===== config.mk =====
export PLATFORM = asap7
export DESIGN_NAME = conv_frame_streamer_flat
export DESIGN_NICKNAME = d
export VERILOG_FILES = /design/src/rtl/conv_frame_streamer_if.sv /design/src/rtl/conv_frame_streamer.sv /design/src/flat_wrapper.sv
export SDC_FILE = /design/constraint.sdc
export NUM_CORES = 1
export LEC_CHECK = 0
export BUFFER_PORTS_ARGS = -buffer_cell BUFx2_ASAP7_75t_R
export CAP_MARGIN = 20
export CORE_MARGIN = 1
export CORE_UTILIZATION = 48
export CORNER = TC
export DETAILED_ROUTE_END_ITERATION = 6
export PLACE_DENSITY = 0.8
export SYNTH_ARGS = -nofsm -noshare
export SYNTH_HDL_FRONTEND = slang
export SYNTH_SLANG_ARGS = --single-unit

===== constraint.sdc =====
# times in ps, capacitances in fF
create_clock -name clk -period 320 [get_ports clk]
set_input_delay 64 -clock clk [delete_from_list [all_inputs] [get_ports clk]]
set_output_delay 64 -clock clk [all_outputs]
set_load 0.5 [all_outputs]

===== src/rtl/conv_frame_streamer_if.sv =====
// conv_frame_streamer_if
//   Bundles the BRAM read port and the pixel/arm/status link to the conv block
//   so they travel as one port on conv_frame_streamer.
//   master : the frame streamer (drives BRAM address/enable, pixels, arm pulse)
//   slave  : the BRAM + conv block side (returns read data and running flag)
// Signals
//   mem_en_o       BRAM read enable
//   mem_addr_o     BRAM read address
//   mem_data_i     BRAM read data, one cycle after mem_en_o
//   conv_ena_o     one-cycle arm pulse to the conv block
//   pix_o          pixel to the conv block
//   pix_valid_o    pix_o qualifier
//   conv_running_i conv block busy flag
interface conv_frame_streamer_if #(
  parameter int DATA_WIDTH = 16,
  parameter int ADDR_WIDTH = 14
);
  logic                  mem_en_o;
  logic [ADDR_WIDTH-1:0] mem_addr_o;
  logic [DATA_WIDTH-1:0] mem_data_i;
  logic                  conv_ena_o;
  logic [DATA_WIDTH-1:0] pix_o;
  logic                  pix_valid_o;
  logic                  conv_running_i;

  modport master (
    output mem_en_o, mem_addr_o, conv_ena_o, pix_o, pix_valid_o,
    input  mem_data_i, conv_running_i
  );

  modport slave (
    input  mem_en_o, mem_addr_o, conv_ena_o, pix_o, pix_valid_o,
    output mem_data_i, conv_running_i
  );
endinterface


===== src/rtl/conv_frame_streamer.sv =====
// conv_frame_streamer
//   Source side of the convolutor pixel stream. On start it arms the conv block
//   with a one-cycle pulse, reads an N x N frame row-major from a synchronous
//   BRAM, forwards each pixel with a valid qualifier, waits for the conv block
//   to go idle and then pulses done_o.
// Ports
//   clk, rst      clock, synchronous active-high reset
//   start_i       start one frame (only honoured in IDLE)
//   base_addr_i   BRAM address of pixel 0, latched on an accepted start
//   stall_i       1 = issue no new BRAM read this cycle
//   busy_o        1 whenever the FSM is not IDLE
//   done_o        one-cycle pulse when the frame has been fully processed
//   bus           BRAM read port + conv block link (master side)
module conv_frame_streamer #(
  parameter int N          = 4,
  parameter int DATA_WIDTH = 16,
  parameter int ADDR_WIDTH = 14
) (
  input  logic                  clk,
  input  logic                  rst,
  input  logic                  start_i,
  input  logic [ADDR_WIDTH-1:0] base_addr_i,
  input  logic                  stall_i,
  output logic                  busy_o,
  output logic                  done_o,
  conv_frame_streamer_if.master bus
);

  localparam int PIX   = N * N;
  localparam int IDX_W = $clog2(PIX + 1);
  localparam logic [IDX_W-1:0] LAST_IDX = IDX_W'(PIX - 1);

  typedef enum logic [2:0] {
    S_IDLE,
    S_ARM,
    S_STREAM,
    S_DRAIN,
    S_WAITC,
    S_DONE
  } state_t;

  state_t                state_reg;
  logic [IDX_W-1:0]      idx_reg;
  logic [ADDR_WIDTH-1:0] base_reg;
  logic                  rd_pend_reg;     // a read was issued last cycle
  logic [DATA_WIDTH-1:0] pix_reg;
  logic                  pix_valid_reg;
  logic                  conv_ena_reg;
  logic                  busy_reg;
  logic                  done_reg;
  logic                  waitc_armed_reg; // first WAITC cycle has passed

  // The read issue must react to stall_i in the same cycle, so enable and
  // address are decoded from registered state rather than registered again.
  logic rd_issue;
  assign rd_issue = (state_reg == S_STREAM) && !stall_i;

  assign bus.mem_en_o    = rd_issue;
  assign bus.mem_addr_o  = rd_issue ? (base_reg + ADDR_WIDTH'(idx_reg)) : '0;
  assign bus.conv_ena_o  = conv_ena_reg;
  assign bus.pix_o       = pix_reg;
  assign bus.pix_valid_o = pix_valid_reg;
  assign busy_o          = busy_reg;
  assign done_o          = done_reg;

  always_ff @(posedge clk) begin
    if (rst) begin
      state_reg       <= S_IDLE;
      idx_reg         <= '0;
      base_reg        <= '0;
      rd_pend_reg     <= 1'b0;
      pix_reg         <= '0;
      pix_valid_reg   <= 1'b0;
      conv_ena_reg    <= 1'b0;
      busy_reg        <= 1'b0;
      done_reg        <= 1'b0;
      waitc_armed_reg <= 1'b0;
    end else begin
      conv_ena_reg <= 1'b0;
      done_reg     <= 1'b0;

      // Two-stage read pipe: issue -> BRAM data -> registered pixel.
      // In-flight reads always complete regardless of FSM state.
      rd_pend_reg   <= rd_issue;
      pix_valid_reg <= rd_pend_reg;
      if (rd_pend_reg) begin
        pix_reg <= bus.mem_data_i;
      end

      case (state_reg)
        S_IDLE: begin
          if (start_i) begin
            base_reg     <= base_addr_i;
            idx_reg      <= '0;
            conv_ena_reg <= 1'b1;
            busy_reg     <= 1'b1;
            state_reg    <= S_ARM;
          end
        end
        S_ARM: begin
          state_reg <= S_STREAM;
        end
        S_STREAM: begin
          if (rd_issue) begin
            idx_reg <= idx_reg + 1'b1;
            if (idx_reg == LAST_IDX) begin
              state_reg <= S_DRAIN;
            end
          end
        end
        S_DRAIN: begin
          // No reads are issued here, so the pipe is empty once the last
          // pixel is on the output and nothing is still pending behind it.
          if (pix_valid_reg && !rd_pend_reg) begin
            waitc_armed_reg <= 1'b0;
            state_reg       <= S_WAITC;
          end
        end
        S_WAITC: begin
          // Skip the entry cycle so the conv block's registered running
          // flag reflects the final pixel before we trust it.
          waitc_armed_reg <= 1'b1;
          if (waitc_armed_reg && !bus.conv_running_i) begin
            done_reg  <= 1'b1;
            state_reg <= S_DONE;
          end
        end
        S_DONE: begin
          busy_reg  <= 1'b0;
          state_reg <= S_IDLE;
        end
        default: begin
          busy_reg  <= 1'b0;
          state_reg <= S_IDLE;
        end
      endcase
    end
  end

endmodule


===== src/flat_wrapper.sv =====
// flat-port wrapper written by rule: the top's interface ports become plain ports
module conv_frame_streamer_flat 
#(
  parameter int N          = 4,
  parameter int DATA_WIDTH = 16,
  parameter int ADDR_WIDTH = 14
)
  (clk, rst, start_i, base_addr_i, stall_i, busy_o, done_o, bus_mem_en_o, bus_mem_addr_o, bus_conv_ena_o, bus_pix_o, bus_pix_valid_o, bus_mem_data_i, bus_conv_running_i);
  conv_frame_streamer_if #(.DATA_WIDTH(DATA_WIDTH), .ADDR_WIDTH(ADDR_WIDTH)) bus_i ();
  input  logic clk;
  input  logic rst;
  input  logic start_i;
  input  logic [ADDR_WIDTH-1:0] base_addr_i;
  input  logic stall_i;
  output logic busy_o;
  output logic done_o;
  output wire logic [$bits(bus_i.mem_en_o)-1:0] bus_mem_en_o;
  output wire logic [$bits(bus_i.mem_addr_o)-1:0] bus_mem_addr_o;
  output wire logic [$bits(bus_i.conv_ena_o)-1:0] bus_conv_ena_o;
  output wire logic [$bits(bus_i.pix_o)-1:0] bus_pix_o;
  output wire logic [$bits(bus_i.pix_valid_o)-1:0] bus_pix_valid_o;
  input wire logic [$bits(bus_i.mem_data_i)-1:0] bus_mem_data_i;
  input wire logic [$bits(bus_i.conv_running_i)-1:0] bus_conv_running_i;
  assign bus_mem_en_o = bus_i.mem_en_o;
  assign bus_mem_addr_o = bus_i.mem_addr_o;
  assign bus_conv_ena_o = bus_i.conv_ena_o;
  assign bus_pix_o = bus_i.pix_o;
  assign bus_pix_valid_o = bus_i.pix_valid_o;
  assign bus_i.mem_data_i = bus_mem_data_i;
  assign bus_i.conv_running_i = bus_conv_running_i;
  conv_frame_streamer #(.N(N), .DATA_WIDTH(DATA_WIDTH), .ADDR_WIDTH(ADDR_WIDTH)) u_core (.clk(clk), .rst(rst), .start_i(start_i), .base_addr_i(base_addr_i), .stall_i(stall_i), .busy_o(busy_o), .done_o(done_o), .bus(bus_i));
endmodule

== Word-level counts from Yosys, hierarchy flattened ==
Index checks and enable logic that the tools add are counted.

* Bits in read-only memories: 0
* Bits in registers: 44
* Memories: 0
* Latch bits: 0
* Bits in writable memories: 0

* Add/sub/neg operators: 2
* Reduce and logical (&&, ||, !) cells: 17
* Divide/modulo/power cells: 0
* Bitwise operators: 3
* $mul: 0
* Shifts and indexed selects: 0
* Order comparisons: 0
* Multiplexer cells: 16
* Equality and inequality tests: 10

{| class="wikitable"
|+ Operators by type and width
! cell !! number
|-
| 2-to-1 mux 3 bit || 5
|-
| case mux 3 bit (5 select lines) || 1
|-
| adder 14 x 5 -> 14 bit || 1
|-
| 2-to-1 mux 14 bit || 1
|-
| 2-to-1 mux 5 bit || 2
|-
| case mux 5 bit (2 select lines) || 1
|-
| equality test 3 x 2 -> 1 bit, second input constant || 2
|-
| != test 2 x 1 -> 1 bit, second input constant || 3
|-
| AND reduction 2 bit || 3
|-
| adder 5 x 1 -> 5 bit, second input constant || 1
|-
| equality test 5 x 4 -> 1 bit, second input constant || 1
|-
| AND reduction 5 bit || 1
|-
| 2-to-1 mux 1 bit || 4
|-
| != test 2 bit, second input constant || 2
|-
| case mux 1 bit (2 select lines) || 2
|-
| nonzero test 2 bit || 2
|-
| OR reduction 2 bit || 2
|-
| OR reduction 4 bit || 1
|-
| equality test 3 x 1 -> 1 bit, second input constant || 1
|-
| equality test 3 bit, second input constant || 1
|-
| logical AND 1 bit || 3
|-
| logical NOT 1 bit || 3
|-
| logical NOT 3 bit || 1
|-
| inverter 1 bit || 3
|-
| AND reduction 3 bit || 1
|}

== Logic depth before layout (Yosys ltp) ==
Gate-level depths: netlist (run 1).

* Depth in word-level cells: 4
* Mapped depth: 7
* Gate-level depth less buffers: 6

== Worst setup path before layout (run 1) ==
OpenSTA, ideal clock, no wires.

* Path type: reg2out
* Start: reg u_core.base_reg[2]
* End: out bus_mem_addr_o[9]
* Data arrival time: 256.3 ps
* Path slack: -0.3 ps
* Stages on the path, launching flop included: 7
* Cells stage by stage: DFFHQNx1 -> OA211x2 -> OR5x1 -> AO21x1 -> BUFx6f -> XOR2x2 -> AND2x2

* Cells in the longest elaborated chain, start to end: 2

{| class="wikitable"
|+ RTL lines
! element !! line !! RTL
|-
| from (decl) || conv_frame_streamer.sv:44 || <nowiki>logic [ADDR_WIDTH-1:0] base_reg;</nowiki>
|-
| from (signal assigned) || conv_frame_streamer.sv:93 || <nowiki>base_reg <= base_addr_i;</nowiki>
|-
| adder 14 x 5 -> 14 bit || conv_frame_streamer.sv:59 || <nowiki>assign bus.mem_addr_o = rd_issue ? (base_reg + ADDR_WIDTH'(idx_reg)) : '0;</nowiki>
|-
| 2-to-1 mux 14 bit || conv_frame_streamer.sv:59 ||
|-
| to (decl) || flat_wrapper.sv:18 || <nowiki>output wire logic [$bits(bus_i.mem_addr_o)-1:0] bus_mem_addr_o;</nowiki>
|}

No other way between the ends.

== Worst setup path in the final report (run 1) ==
* Start: reg u_core.idx_reg[2]
* End: out bus_mem_addr_o[11]

* Cells in the longest elaborated chain, start to end: 2

{| class="wikitable"
|+ RTL lines
! element !! line !! RTL
|-
| from (decl) || conv_frame_streamer.sv:43 || <nowiki>logic [IDX_W-1:0] idx_reg;</nowiki>
|-
| from (signal assigned) || conv_frame_streamer.sv:105 || <nowiki>idx_reg <= idx_reg + 1'b1;</nowiki>
|-
| adder 14 x 5 -> 14 bit || conv_frame_streamer.sv:59 ||
|-
| 2-to-1 mux 14 bit || conv_frame_streamer.sv:59 ||
|}

No other way between the ends.

==> results of run 1 <==
==> power groups by stage <==
stage,combinational [mW],clock (mW),sequential [mW]
floorplan,0.162,0,0.250
global placement,0.222,0,0.244
detailed placement,0.225,0,0.245
CTS,0.233,0.111,0.237
global route,0.249,0.114,0.238
finish,0.237,0.109,0.237
==> area by class of cell <==
type,instances,area [µm²],area share [%]
Sequential cell,44,12.8,29.7
Inverter,31,1.43,3.30
Tap cell,60,1.75,4.04
Clock buffer,6,0.802,1.85
Multi-Input combinational cell,164,17.5,40.3
Clock inverter,2,0.190,0.438
Timing Repair Buffer,108,8.81,20.4
==> cells by family (layout without fill, tap and decap cells) <==
group                      count (synthesis)  after routing  share of synthesized area [%]
adders and majority gates                  2              2                           1.01
and+or+nand+nor                           87             87                           23.5
AOI/OAI and AO/OA                         63             63                           22.2
buffers and inverters                     49            147                           8.64
xor gates and xnor gates                  12             12                           5.82
DFF                                       44             44                           38.8
==> through the flow <==
stage	cells	setup TNS, ps	utilization [%]	total power [mW]
floorplan	257	-0.263	-	0.412
global placement	399	-68.5	61.6	0.467
detailed placement	399	-91.4	61.6	0.470
CTS	413	-734	64.3	0.581
global route	415	-841	64.6	0.601
finish	415	-730	64.6	0.583
==> worst register-to-register path, delay by kind of cell, from the launching register on <==
family	cells	stage delay [ps]
compound gates	3	79
buf+inv	2	50
flops	1	63
simple gates	2	74
==> routing by layer <==
metal	global-route usage [%]	vias up	share of wire [%]
M6	0	0	0
M1	-	1062	-
M2	15.9	1342	36
M4	3.56	33	12
M7	0	-	0
M3	15.1	181	47
M5	3.04	0	4.4
==> how the worst max path moves through the flow <==
stage	startpoint	endpoint	slack (ps)	cells past startpoint
after detailed placement	u_core.idx_reg[2]$_SDFFE_PP0P_	bus_mem_addr_o[11]	-24	7
after global placement	u_core.idx_reg[2]$_SDFFE_PP0P_	bus_mem_addr_o[11]	-20	7
final	u_core.idx_reg[2]$_SDFFE_PP0P_	bus_mem_addr_o[11]	-84	7
after CTS	u_core.base_reg[2]$_SDFFE_PP0P_	bus_mem_addr_o[11]	-85	7
after floorplan	u_core.base_reg[2]$_SDFFE_PP0P_	bus_mem_addr_o[9]	-0.3	6
after global routing	u_core.idx_reg[2]$_SDFFE_PP0P_	bus_mem_addr_o[11]	-94	7
==> what timing repair did <==
action                     in CTS  in global routing
setup endpoints to repair      15                 14
gates resized for setup        18                  2
setup buffers                   6                  2
hold buffers                    0                  0
pin swaps                      15                  8
==> cells in the final DEF (no fill, tap or decap) <==
cell type,netlist,layout
BUFx2,13,61
BUFx3,3,49
DFFHQNx1,44,44
OA211x2,37,37
INVx1,31,28
OR2x2,21,21
NAND2x1,19,19
OR3x1,13,13
AND2x2,12,12
XOR2x2,8,8
OAI21x1,7,7
NOR2x1,8,7
AO21x1,7,6
AND3x1,5,5
XNOR2x2,4,4
OR4x1,4,4
INVx3,0,3
OA21x2,3,3
AOI21x1,3,3
BUFx6f,2,3
OR5x1,2,2
AND4x1,2,2
INVx2,0,1
NOR2x2,0,1
OA222x2,1,1
AO21x2,0,1
AO221x1,1,1
MAJx2,1,1
AND3x2,1,1
AO22x1,1,1
AOI211x1,1,1
AO32x1,1,1
AOI221x1,1,1
FAx1,1,1
INVx6,0,1
BUFx24,0,1
==> Flow_metrics.wiki, run 1 <==
{| class="wikitable"
! Metric !! Value
|-
| Design internal power || just under 0.4 mW
|-
| Register share of total power || roughly two fifths
|-
| Global placement routability congestion || around 0.56
|-
| Share of total power in the clock network || about a fifth
|-
| R2R Setup Slk || approximately 43 ps
|-
| Routed length on M3 || approximately 310 µm
|-
| Net switching share of the total power || between 30% and 40%
|-
| Die extent in y || between 10 and 15 µm
|-
| Most area-consuming cells after synthesis || DFFHQNx1 39%, OA211x2 13%, OR2x2 5.6%
|-
| M2 WL || around 240 µm
|-
| Global-route wire length before repair || roughly 1.1 mm
|-
| Endpoint, Worst Hold || u_core.bus.pix_valid_o$_SDFF_PP0_
|-
| Antenna violation net count after detailed routing || 0
|-
| Startpoint of the tightest hold check path || rst
|-
| Final Hold Viols || 0
|-
| Most instantiated flip-flop cell in the synthesis netlist || DFFHQNx1
|-
| Violations in the final reports || negative setup slack
|-
| Proportion of layout cells with a drive suffix above 1 || between 50 and 60%
|-
| Filler instances || about 360
|-
| CTS H-tree lvls || 2
|-
| Total routed wirelength || between 600 and 700 µm
|-
| Flip-flop count of the largest register after layout || 16
|-
| Proportion of register bits with asynchronous set or reset after synthesis || 0%
|-
| Area overhead of the layout relative to synthesis || 30.8%
|-
| Worst-path fanout max || 5
|-
| Worst hold path depth || 2
|-
| CTS Root Buffer Type || BUFx2
|-
| Class of the tightest hold or removal check || in2reg
|-
| FF-to-FF path depth || 7
|-
| Core Footprint || around 67 µm²
|-
| Data required time of the worst path || between 200 and 300 ps
|-
| Max Root-Sink Buffers || 2
|-
| Top cell types by occurrence after synthesis || 44 x DFFHQNx1, 37 x OA211x2, 31 x INVx1, 21 x OR2x2, 19 x NAND2x1
|-
| Status || complete, but fails checks
|-
| Vias per cell || ~6.3
|-
| Pin count of the biggest net entering global routing || 35
|-
| Total track usage || under 10%
|-
| Cell count after synthesis || about 260
|-
| Remaining DRCs || 0
|-
| Leak Pwr || 44.9 nW
|-
| Mapped Nets || 293
|-
| Estimated wirelength of the detail-placed design || ~510 µm
|-
| Start of the worst register-to-register path || u_core.idx_reg[0]$_SDFFE_PP0P_
|-
| Crit Path Category || reg2out
|-
| Share of Yosys cell area claimed by the top area cell type || about two fifths
|-
| Synth warnings || 1
|-
| Maximum achievable frequency || approximately 2500 MHz
|-
| Worst path top cell family by delay || compound AO/OA/AOI/OAI gates
|-
| Number of endpoints failing setup at the final stage || 12
|-
| Transition time at the pin with the least slew margin || 95.0 ps
|-
| Largest area contributor in the synthesized netlist || DFFHQNx1
|-
| Unique cell type count in the Yosys netlist || 30
|-
| Full die area || between 100 and 150 µm²
|-
| Arrival @ worst endpoint || 340 ps
|-
| Synthesized area per cell || about 0.13 µm²
|-
| Most common cell in the netlist || DFFHQNx1
|-
| Placement-stage worst setup slack || -24.1 ps
|-
| Dominant cell type by count on the critical path || OA211x2
|-
| Max-cap violations || 0
|-
| Horiz. Die Dim || 10.3 µm
|-
| Clock tree from TritonCTS || built
|-
| Post-route minimum period || 404 ps
|-
| Vias post-DR || approximately 2600
|-
| Headroom to the max-slew limit || a little over two thirds
|-
| Post-place instance area || around 41 µm²
|-
| Total CTS buffers || 5
|-
| Total count of max-transition violations in the final report || 0
|-
| Sw Pwr || approximately 0.19 mW
|-
| Number of placement rows || 30
|-
| Buf/Inv on CP || 2
|-
| Maximum vdd ir drop || between 0.003 and 0.004 V
|-
| Number of I/O port buffers || 69
|-
| PD cells || 13500 mW/mm²
|-
| Io pins || 70
|-
| Worst setup EP type || output port
|-
| Clock tree skew after final layout || roughly 6.1 ps
|-
| Worst-path cell with the longest stage delay || DFFHQNx1
|-
| Sort of element at the start of the critical path || flop
|-
| Largest stage delay on the critical path || slightly above 70 ps
|-
| Clock sink count || 44
|-
| RSZ-0062 raised after global routing || yes
|-
| Cell area after synthesis || approximately 33 µm²
|-
| Worst reg2reg path endpoint || u_core.state_reg[0]$_SDFFE_PP0P_
|-
| Via count of the first global-routing pass || 2525
|-
| Source-to-sink clock delay at the later pin of the worst-skew pair || approximately 57 ps
|-
| Mean routed wirelength per cell || approximately 1.6 µm
|-
| Part of the Yosys area used for sequential elements || approximately 39%
|-
| Post-route cell area || around 43 µm²
|-
| Crit path setup slack, layout || -84.4 ps
|-
| Final Cycle Share || 126%
|-
| DRT iter0 DRCs || 41
|-
| M4 WL || between 70 and 80 µm
|-
| Starting utilization of the core area || roughly half
|-
| Critical-path cell list || OA211x2 -> OR5x1 -> AO21x2 -> BUFx6f -> OAI21x1 -> OA211x2 -> BUFx3
|-
| Final antenna diode count || 0
|-
| Clock-pin slew on the worst setup and hold paths || 45 ps
|-
| Final layout net count || between 300 and 400
|-
| Worst hold-check slack || around 19 ps
|-
| Length of the first detailed-routing pass in iterations || 2
|-
| Gr ovfl total || 0
|-
| Total of flip-flops plus latches after synthesis || 44
|-
| Combinational power share || 40.7%
|}
Power figures use the tool's default switching activity.
==> run 2, diff against run 1 <==
--- a/config.mk
+++ b/config.mk
@@ -8,10 +8,11 @@
 export BUFFER_PORTS_ARGS = -buffer_cell BUFx2_ASAP7_75t_R
 export CAP_MARGIN = 20
 export CORE_MARGIN = 1
-export CORE_UTILIZATION = 48
+export CORE_UTILIZATION = 50
 export CORNER = TC
 export DETAILED_ROUTE_END_ITERATION = 6
 export PLACE_DENSITY = 0.8
+export SLEW_MARGIN = 30
 export SYNTH_ARGS = -nofsm -noshare
 export SYNTH_HDL_FRONTEND = slang
 export SYNTH_SLANG_ARGS = --single-unit
==> constraint.sdc (replaced) <==
# times in ps, capacitances in fF
create_clock -name clk -period 500 [get_ports clk]
set_input_delay 100 -clock clk [delete_from_list [all_inputs] [get_ports clk]]
set_output_delay 100 -clock clk [all_outputs]
set_load 0.5 [all_outputs]
==> Flow_metrics.wiki, run 2 (synthesis results as in run 1) <==
{| class="wikitable"
! Metric !! Value
|-
| Final antenna diode count || 0 (unchanged)
|-
| Pin count of the biggest net entering global routing || 40 (+14%)
|-
| M2 usage || 15.8% (-0.091 points)
|-
| Crit Path Category || reg2out
|-
| Horiz. Die Dim || 10.1 µm (-1.6%)
|-
| M2 WL || 236 µm (-1.7%)
|-
| Number of buffers inserted to repair setup after CTS || 0 (-6)
|-
| Clock sink count || 44 (unchanged)
|-
| R2R Setup Slk || 166 ps (+123 ps)
|-
| Post-route cell area || 40.0 µm² (-7.5%)
|-
| CTS H-tree lvls || 2 (unchanged)
|-
| Final Power || 0.366 mW (-37%)
|-
| Vias per cell || 6.37 (+0.96%)
|-
| Worst-path fanout max || 15 (+10)
|-
| Hold bufs inserted after CTS || 0 (unchanged)
|-
| Starting utilization of the core area || 52.1% (+2.7 points)
|-
| Total CTS buffers || 5 (unchanged)
|-
| DRT iter0 DRCs || 53 (+29%)
|-
| Number of placement rows || 29 (-3.3%)
|-
| Maximum achievable frequency || 2100 MHz
|-
| Class of the tightest hold or removal check || in2reg
|-
| Critical-path cell list || NAND2x1 -> OR3x1 -> INVx1 -> OA211x2 -> BUFx2
|-
| Post-cts repair resize count || 0 (-18)
|-
| Total count of max-transition violations in the final report || 0 (unchanged)
|-
| Proportion of layout cells with a drive suffix above 1 || 52.7% (-6.2 points)
|-
| Worst path top cell family by delay || flip-flops
|-
| Io pins || 70 (unchanged)
|-
| Post-route minimum period || about 480 ps
|-
| Worst setup EP type || output port
|-
| PD cells || 9140 mW/mm² (-32%)
|-
| Length of the first detailed-routing pass in iterations || 2 (unchanged)
|-
| Global placement routability congestion || 0.552 (-1.9%)
|-
| Full die area || 103 µm² (-3.2%)
|-
| Flip-flop count of the largest register after layout || 16 (unchanged)
|-
| Clock tree skew after final layout || 5.70 ps (-0.394 ps)
|-
| Routed length on M3 || 274 µm (-12%)
|-
| Total track usage || 7.35% (-0.34 points)
|-
| M3 layer usage reported by global route || 13.9% (-1.2 points)
|-
| RSZ-0062 raised after global routing || no
|-
| Mean routed wirelength per cell || 1.58 µm (-0.59%)
|-
| Estimated wirelength of the detail-placed design || 451 µm (-11%)
|-
| Clock-pin slew on the worst setup and hold paths || 41 ps (-5 ps)
|-
| Maximum vdd ir drop || 0.00215 V (-35%)
|-
| Number of I/O port buffers || 69 (unchanged)
|-
| Max Root-Sink Buffers || 2 (unchanged)
|-
| CTS Root Buffer Type || BUFx2
|-
| Leak Pwr || 37.8 nW (-16%)
|-
| Sort of element at the start of the critical path || flop
|-
| Worst-path cell with the longest stage delay || DFFHQNx1
|-
| Via count of the first global-routing pass || 2347 (-7.0%)
|-
| Antenna violation net count after detailed routing || 0 (unchanged)
|-
| Headroom to the max-slew limit || 47.5% (-23 points)
|-
| Source-to-sink clock delay at the later pin of the worst-skew pair || 56 ps (about the same)
|-
| Status || complete, no violations
|-
| Vias post-DR || 2401 (-8.3%)
|-
| Leading cell type in the layout, fill and taps excluded || BUFx2
|-
| Leading cell types in the layout, fill and taps excluded || 74 x BUFx2, 44 x DFFHQNx1, 37 x OA211x2
|-
| Total routed wirelength || 596 µm (-9.7%)
|-
| Clock tree from TritonCTS || built
|-
| Largest stage delay on the critical path || 91 ps (+19 ps)
|-
| Global-route wire length before repair || 984 µm (-9.6%)
|-
| Final Hold Viols || 0 (unchanged)
|-
| Summed negative setup slack over all endpoints || 0 ps (+730 ps)
|-
| Global route hottest layer || M2
|-
| Final layout net count || 354 (-9.2%)
|-
| Area overhead of the layout relative to synthesis || 21.0%
|-
| Core Footprint || 63.4 µm² (-5.2%)
|-
| Post-route core utilization || 63.1% (-1.5 points)
|-
| M4 WL || 57 µm (-26%)
|-
| Gr ovfl total || 0 (unchanged)
|-
| Data required time of the worst path || 400 ps (+144 ps)
|-
| Remaining DRCs || 0 (unchanged)
|-
| Arrival @ worst endpoint || 375 ps (+35 ps)
|-
| Fraction of M4 tracks used by global routing || 3.49% (-0.068 points)
|-
| Die extent in y || 10.1 µm (-1.6%)
|-
| Buf/Inv on CP || 2 (unchanged)
|-
| Max-cap violations || 0 (unchanged)
|-
| Final Cycle Share || approximately 95%
|-
| Transition time at the pin with the least slew margin || 168 ps (+73.0 ps)
|-
| Post-place instance area || 38.4 µm² (-6.9%)
|-
| Number of endpoints failing setup at the final stage || 0 (-12)
|}
## run 2: cell types whose count changed in the layout (fill, tap and decap cells not counted), sizes merged
cell	before	now
BUF	114	80
INV	33	31
## run 2: cell type report
class	instances	area, µm²
sequential	44	12.8
fill	369	23.4
multi-input combinational	164	17.4
clock buffer	8	1.36
inverter	31	1.36
tap	58	1.69
timing repair buffer	72	5.41
## run 2: path summary, 6_finish.rpt
check,from,depth (start not counted),end
max,u_core.state_reg[2]$_SDFFE_PP0P_,5,bus_mem_addr_o[10]
min,rst,2,u_core.bus.pix_valid_o$_SDFF_PP0_
max reg2reg,u_core.rd_pend_reg$_SDFF_PP0_,5,u_core.state_reg[0]$_SDFFE_PP0P_
min reg2reg,u_core.idx_reg[3]$_SDFFE_PP0P_,1,u_core.idx_reg[3]$_SDFFE_PP0P_
## run 2: report_power, final
part,internal (mW),switching (mW)
sequential,0.138,0.0263
combinational,0.0629,0.0494
clock,0.0534,0.0360
total,0.254,0.112
## run 2: stage by stage
step / hold slack, ps / setup WS, ps / cells
2_1_floorplan: 59.3 / 144 / 257
3_3_place_gp: 63.1 / 100 / 367
3_5_place_dp: 64.5 / 90.4 / 367
4_1_cts: 56.5 / 21.4 / 375
5_1_grt: 55.0 / 2.56 / 377
6_report: 57.7 / 24.5 / 377
## run 2: metal layers
layer,vias up,part of all wire [%]
M7,-,0
M6,0,0
M5,0,4.4
M4,38,9.6
M3,115,46
M2,1258,40
M1,990,-
## run 2: worst reg2reg max path, delay by kind of cell (launching register included)
family                 cells  stage delay (ps)
AOI/OAI and AO/OA          4              139
DFF                        1              107
buffers and inverters      1               77
==> run 3, diff against run 2 <==
==> constraint.sdc (replaced) <==
# times in ps, capacitances in fF
create_clock -name clk -period 500 [get_ports clk]
set_input_delay 100 -clock clk [delete_from_list [all_inputs] [get_ports clk]]
set_output_delay 100 -clock clk [all_outputs]
set_load 1 [all_outputs]
==> Flow_metrics.wiki, run 3 (synthesis results as in run 1) <==
{| class="wikitable"
! Metric !! Value
|-
| FF-to-FF path depth || 5 (unchanged)
|-
| Total track usage || 7.33% (-0.015 points)
|-
| Mean routed wirelength per cell || 1.58 µm (unchanged)
|-
| Register share of total power || 49.4% (+4.5 points)
|-
| Share of total power in the clock network || 16.4% (-8.0 points)
|-
| Vias per cell || 6.46 (+1.5%)
|-
| Worst hold path depth || 2 (unchanged)
|-
| Remaining DRCs || 0 (unchanged)
|-
| Post-route core utilization || 62.1% (-1.0 points)
|-
| Clock tree from TritonCTS || built
|-
| Startpoint of the tightest hold check path || rst
|-
| Final Cycle Share || 94.6% (-0.50 points)
|-
| Maximum achievable frequency || 2110 MHz (+0.53%)
|-
| Hold bufs inserted after CTS || 0 (unchanged)
|-
| Length of the first detailed-routing pass in iterations || 2 (unchanged)
|-
| Global-route wire length before repair || 991 µm (+0.71%)
|-
| Design internal power || 0.222 mW (-13%)
|-
| Largest stage delay on the critical path || 90 ps (about the same)
|-
| Clock sink count || 44 (unchanged)
|-
| Buf/Inv on CP || 2 (unchanged)
|-
| Source-to-sink clock delay at the later pin of the worst-skew pair || 55 ps (-2 ps)
|-
| Number of I/O port buffers || 69 (unchanged)
|-
| Transition time at the pin with the least slew margin || 168 ps (-0.431 ps)
|-
| Leading cell types in the layout, fill and taps excluded || 75 x BUFx2, 44 x DFFHQNx1, 37 x OA211x2
|-
| Combinational power share || 34.2% (+3.5 points)
|-
| Worst reg2reg path endpoint || u_core.state_reg[0]$_SDFFE_PP0P_
|-
| Maximum vdd ir drop || 0.00191 V (-11%)
|-
| Stages on worst setup path || 5 (unchanged)
|-
| Horiz. Die Dim || 10.1 µm (unchanged)
|-
| DRT iter0 DRCs || 51 (-3.8%)
|-
| Crit path setup slack, layout || 27.0 ps (+2.49 ps)
|-
| Leak Pwr || 36.7 nW (-3.0%)
|-
| Vias post-DR || 2437 (+1.5%)
|-
| Sw Pwr || 0.110 mW (-1.1%)
|-
| Summed negative setup slack over all endpoints || 0 ps (unchanged)
|-
| Via count of the first global-routing pass || 2389 (+1.8%)
|-
| Pin count of the biggest net entering global routing || 40 (unchanged)
|-
| Worst-path cell with the longest stage delay || DFFHQNx1
|-
| Final Hold Viols || 0 (unchanged)
|-
| R2R Setup Slk || 165 ps (about the same)
|-
| Worst hold-check slack || 59.8 ps (+2.15 ps)
|-
| Flip-flop count of the largest register after layout || 16 (unchanged)
|-
| Max Root-Sink Buffers || 2 (unchanged)
|-
| Critical-path cell list || NAND2x1 -> OR3x1 -> INVx1 -> OA211x2 -> BUFx2
|-
| CTS H-tree lvls || 2 (unchanged)
|-
| M2 WL || 236 µm (unchanged)
|-
| Crit Path Category || reg2out
|-
| Estimated wirelength of the detail-placed design || 450 µm (-0.22%)
|-
| Number of cells in the finished layout apart from fillers || 377 (unchanged)
|-
| Number of placed cells counting well taps || 367 (unchanged)
|-
| Total CTS buffers || 5 (unchanged)
|-
| Worst-path fanout max || 15 (unchanged)
|-
| Clock-pin slew on the worst setup and hold paths || 37 ps (-3 ps)
|-
| Worst path top cell family by delay || flip-flops
|-
| Total routed wirelength || 596 µm (unchanged)
|-
| Number of placement rows || 29 (unchanged)
|-
| Leading cell type in the layout, fill and taps excluded || BUFx2
|-
| Antenna violation net count after detailed routing || 0 (unchanged)
|-
| Sort of element at the start of the critical path || flop
|-
| Die extent in y || 10.1 µm (unchanged)
|-
| PD cells || 8450 mW/mm² (-7.6%)
|-
| RSZ-0062 raised after global routing || no
|-
| CTS Root Buffer Type || BUFx2
|-
| Number of buffers inserted to repair setup after CTS || 0 (unchanged)
|-
| Total count of max-transition violations in the final report || 0 (unchanged)
|-
| Post-cts repair resize count || 0 (unchanged)
|-
| Placement-stage worst setup slack || 91.3 ps (+0.871 ps)
|-
| Start of the worst register-to-register path || u_core.rd_pend_reg$_SDFF_PP0_
|-
| Gr ovfl total || 0 (unchanged)
|-
| Endpoint, Worst Hold || u_core.bus.pix_valid_o$_SDFF_PP0_
|-
| Data required time of the worst path || 400 ps (about the same)
|-
| Final layout net count || 354 (unchanged)
|-
| Core Footprint || 63.4 µm² (unchanged)
|-
| Status || complete, no violations
|-
| Net switching share of the total power || 33.2% (+2.7 points)
|-
| Full die area || 103 µm² (unchanged)
|-
| Area overhead of the layout relative to synthesis || 19.1%
|-
| Final antenna diode count || 0 (unchanged)
|-
| Post-route minimum period || 473 ps (-2.49 ps)
|-
| Starting utilization of the core area || 52.1% (unchanged)
|-
| Global placement routability congestion || 0.555 (+0.58%)
|-
| Clock tree skew after final layout || 5.53 ps (-0.175 ps)
|-
| Worst setup EP type || output port
|-
| Arrival @ worst endpoint || 373 ps (-2 ps)
|-
| Number of endpoints failing setup at the final stage || 0 (unchanged)
|-
| Routed length on M3 || 278 µm (+1.5%)
|-
| Headroom to the max-slew limit || 47.6% (+0.13 points)
|-
| Max-cap violations || 0 (unchanged)
|-
| M4 WL || 54 µm (-5.3%)
|-
| Proportion of layout cells with a drive suffix above 1 || 52.7% (unchanged)
|-
| Io pins || 70 (unchanged)
|-
| Class of the tightest hold or removal check || in2reg
|}
==> run 3: cell count changes in the layout (fill, tap and decap cells not counted) <==
cell	change
BUFx10	+1
BUFx2	+1
BUFx24	-2
BUFx4f	-1
INVx3	+1
==> run 3: worst register-to-register path: cells and delay by family (launching register included) <==
family          cells  stage delay, ps
flops               1             107
compound gates      4             140
buf+inv             1              76
==> run 3: worst max path at each step <==
| stage | startpoint | endpoint | slack, ps |
|---|---|---|---|
| global placement | u_core.state_reg[2]$_SDFFE_PP0P_ | bus_mem_addr_o[12] | 99 |
| detailed placement | u_core.state_reg[2]$_SDFFE_PP0P_ | bus_mem_addr_o[10] | 91 |
| finish | u_core.state_reg[2]$_SDFFE_PP0P_ | bus_mem_addr_o[10] | 27 |
| floorplan | u_core.base_reg[2]$_SDFFE_PP0P_ | bus_mem_addr_o[9] | 142 |
| CTS | u_core.state_reg[2]$_SDFFE_PP0P_ | bus_mem_addr_o[10] | 25 |
| global route | u_core.state_reg[2]$_SDFFE_PP0P_ | bus_mem_addr_o[10] | 9 |
==> run 3: area by class of cell <==
class                           count  area (µm²)
Sequential cell                    44        12.8
Clock inverter                      1      0.0729
Timing Repair Buffer               72        5.41
Inverter                           31        1.36
Clock buffer                        7       0.642
Fill cell                         374        24.0
Tap cell                           58        1.69
Multi-Input combinational cell    164        17.4
==> run 3: routing by layer <==
layer / share of wire [%] / vias up / GRT usage, %
M7: 0 / - / 0
M2: 40 / 1286 / 15.6
M3: 47 / 124 / 14.5
M6: 0 / 0 / 0
M5: 4.5 / 0 / 2.49
M4: 9.1 / 37 / 3.20
M1: - / 990 / -
==> run 3: through the flow <==
stage	power (mW)	instance area, µm²
after global routing	0.343	39.4
after detailed placement	0.282	38.4
after global placement	0.281	38.4
after floorplan	0.265	33.1
after CTS	0.333	39.1
final	0.333	39.4
==> run 3: power groups by stage <==
stage	logic [mW]	clock network, mW	registers [mW]
global route	0.120	0.0576	0.166
finish	0.114	0.0546	0.164
CTS	0.114	0.0552	0.164
global placement	0.112	0	0.169
floorplan	0.105	0	0.160
detailed placement	0.113	0	0.169
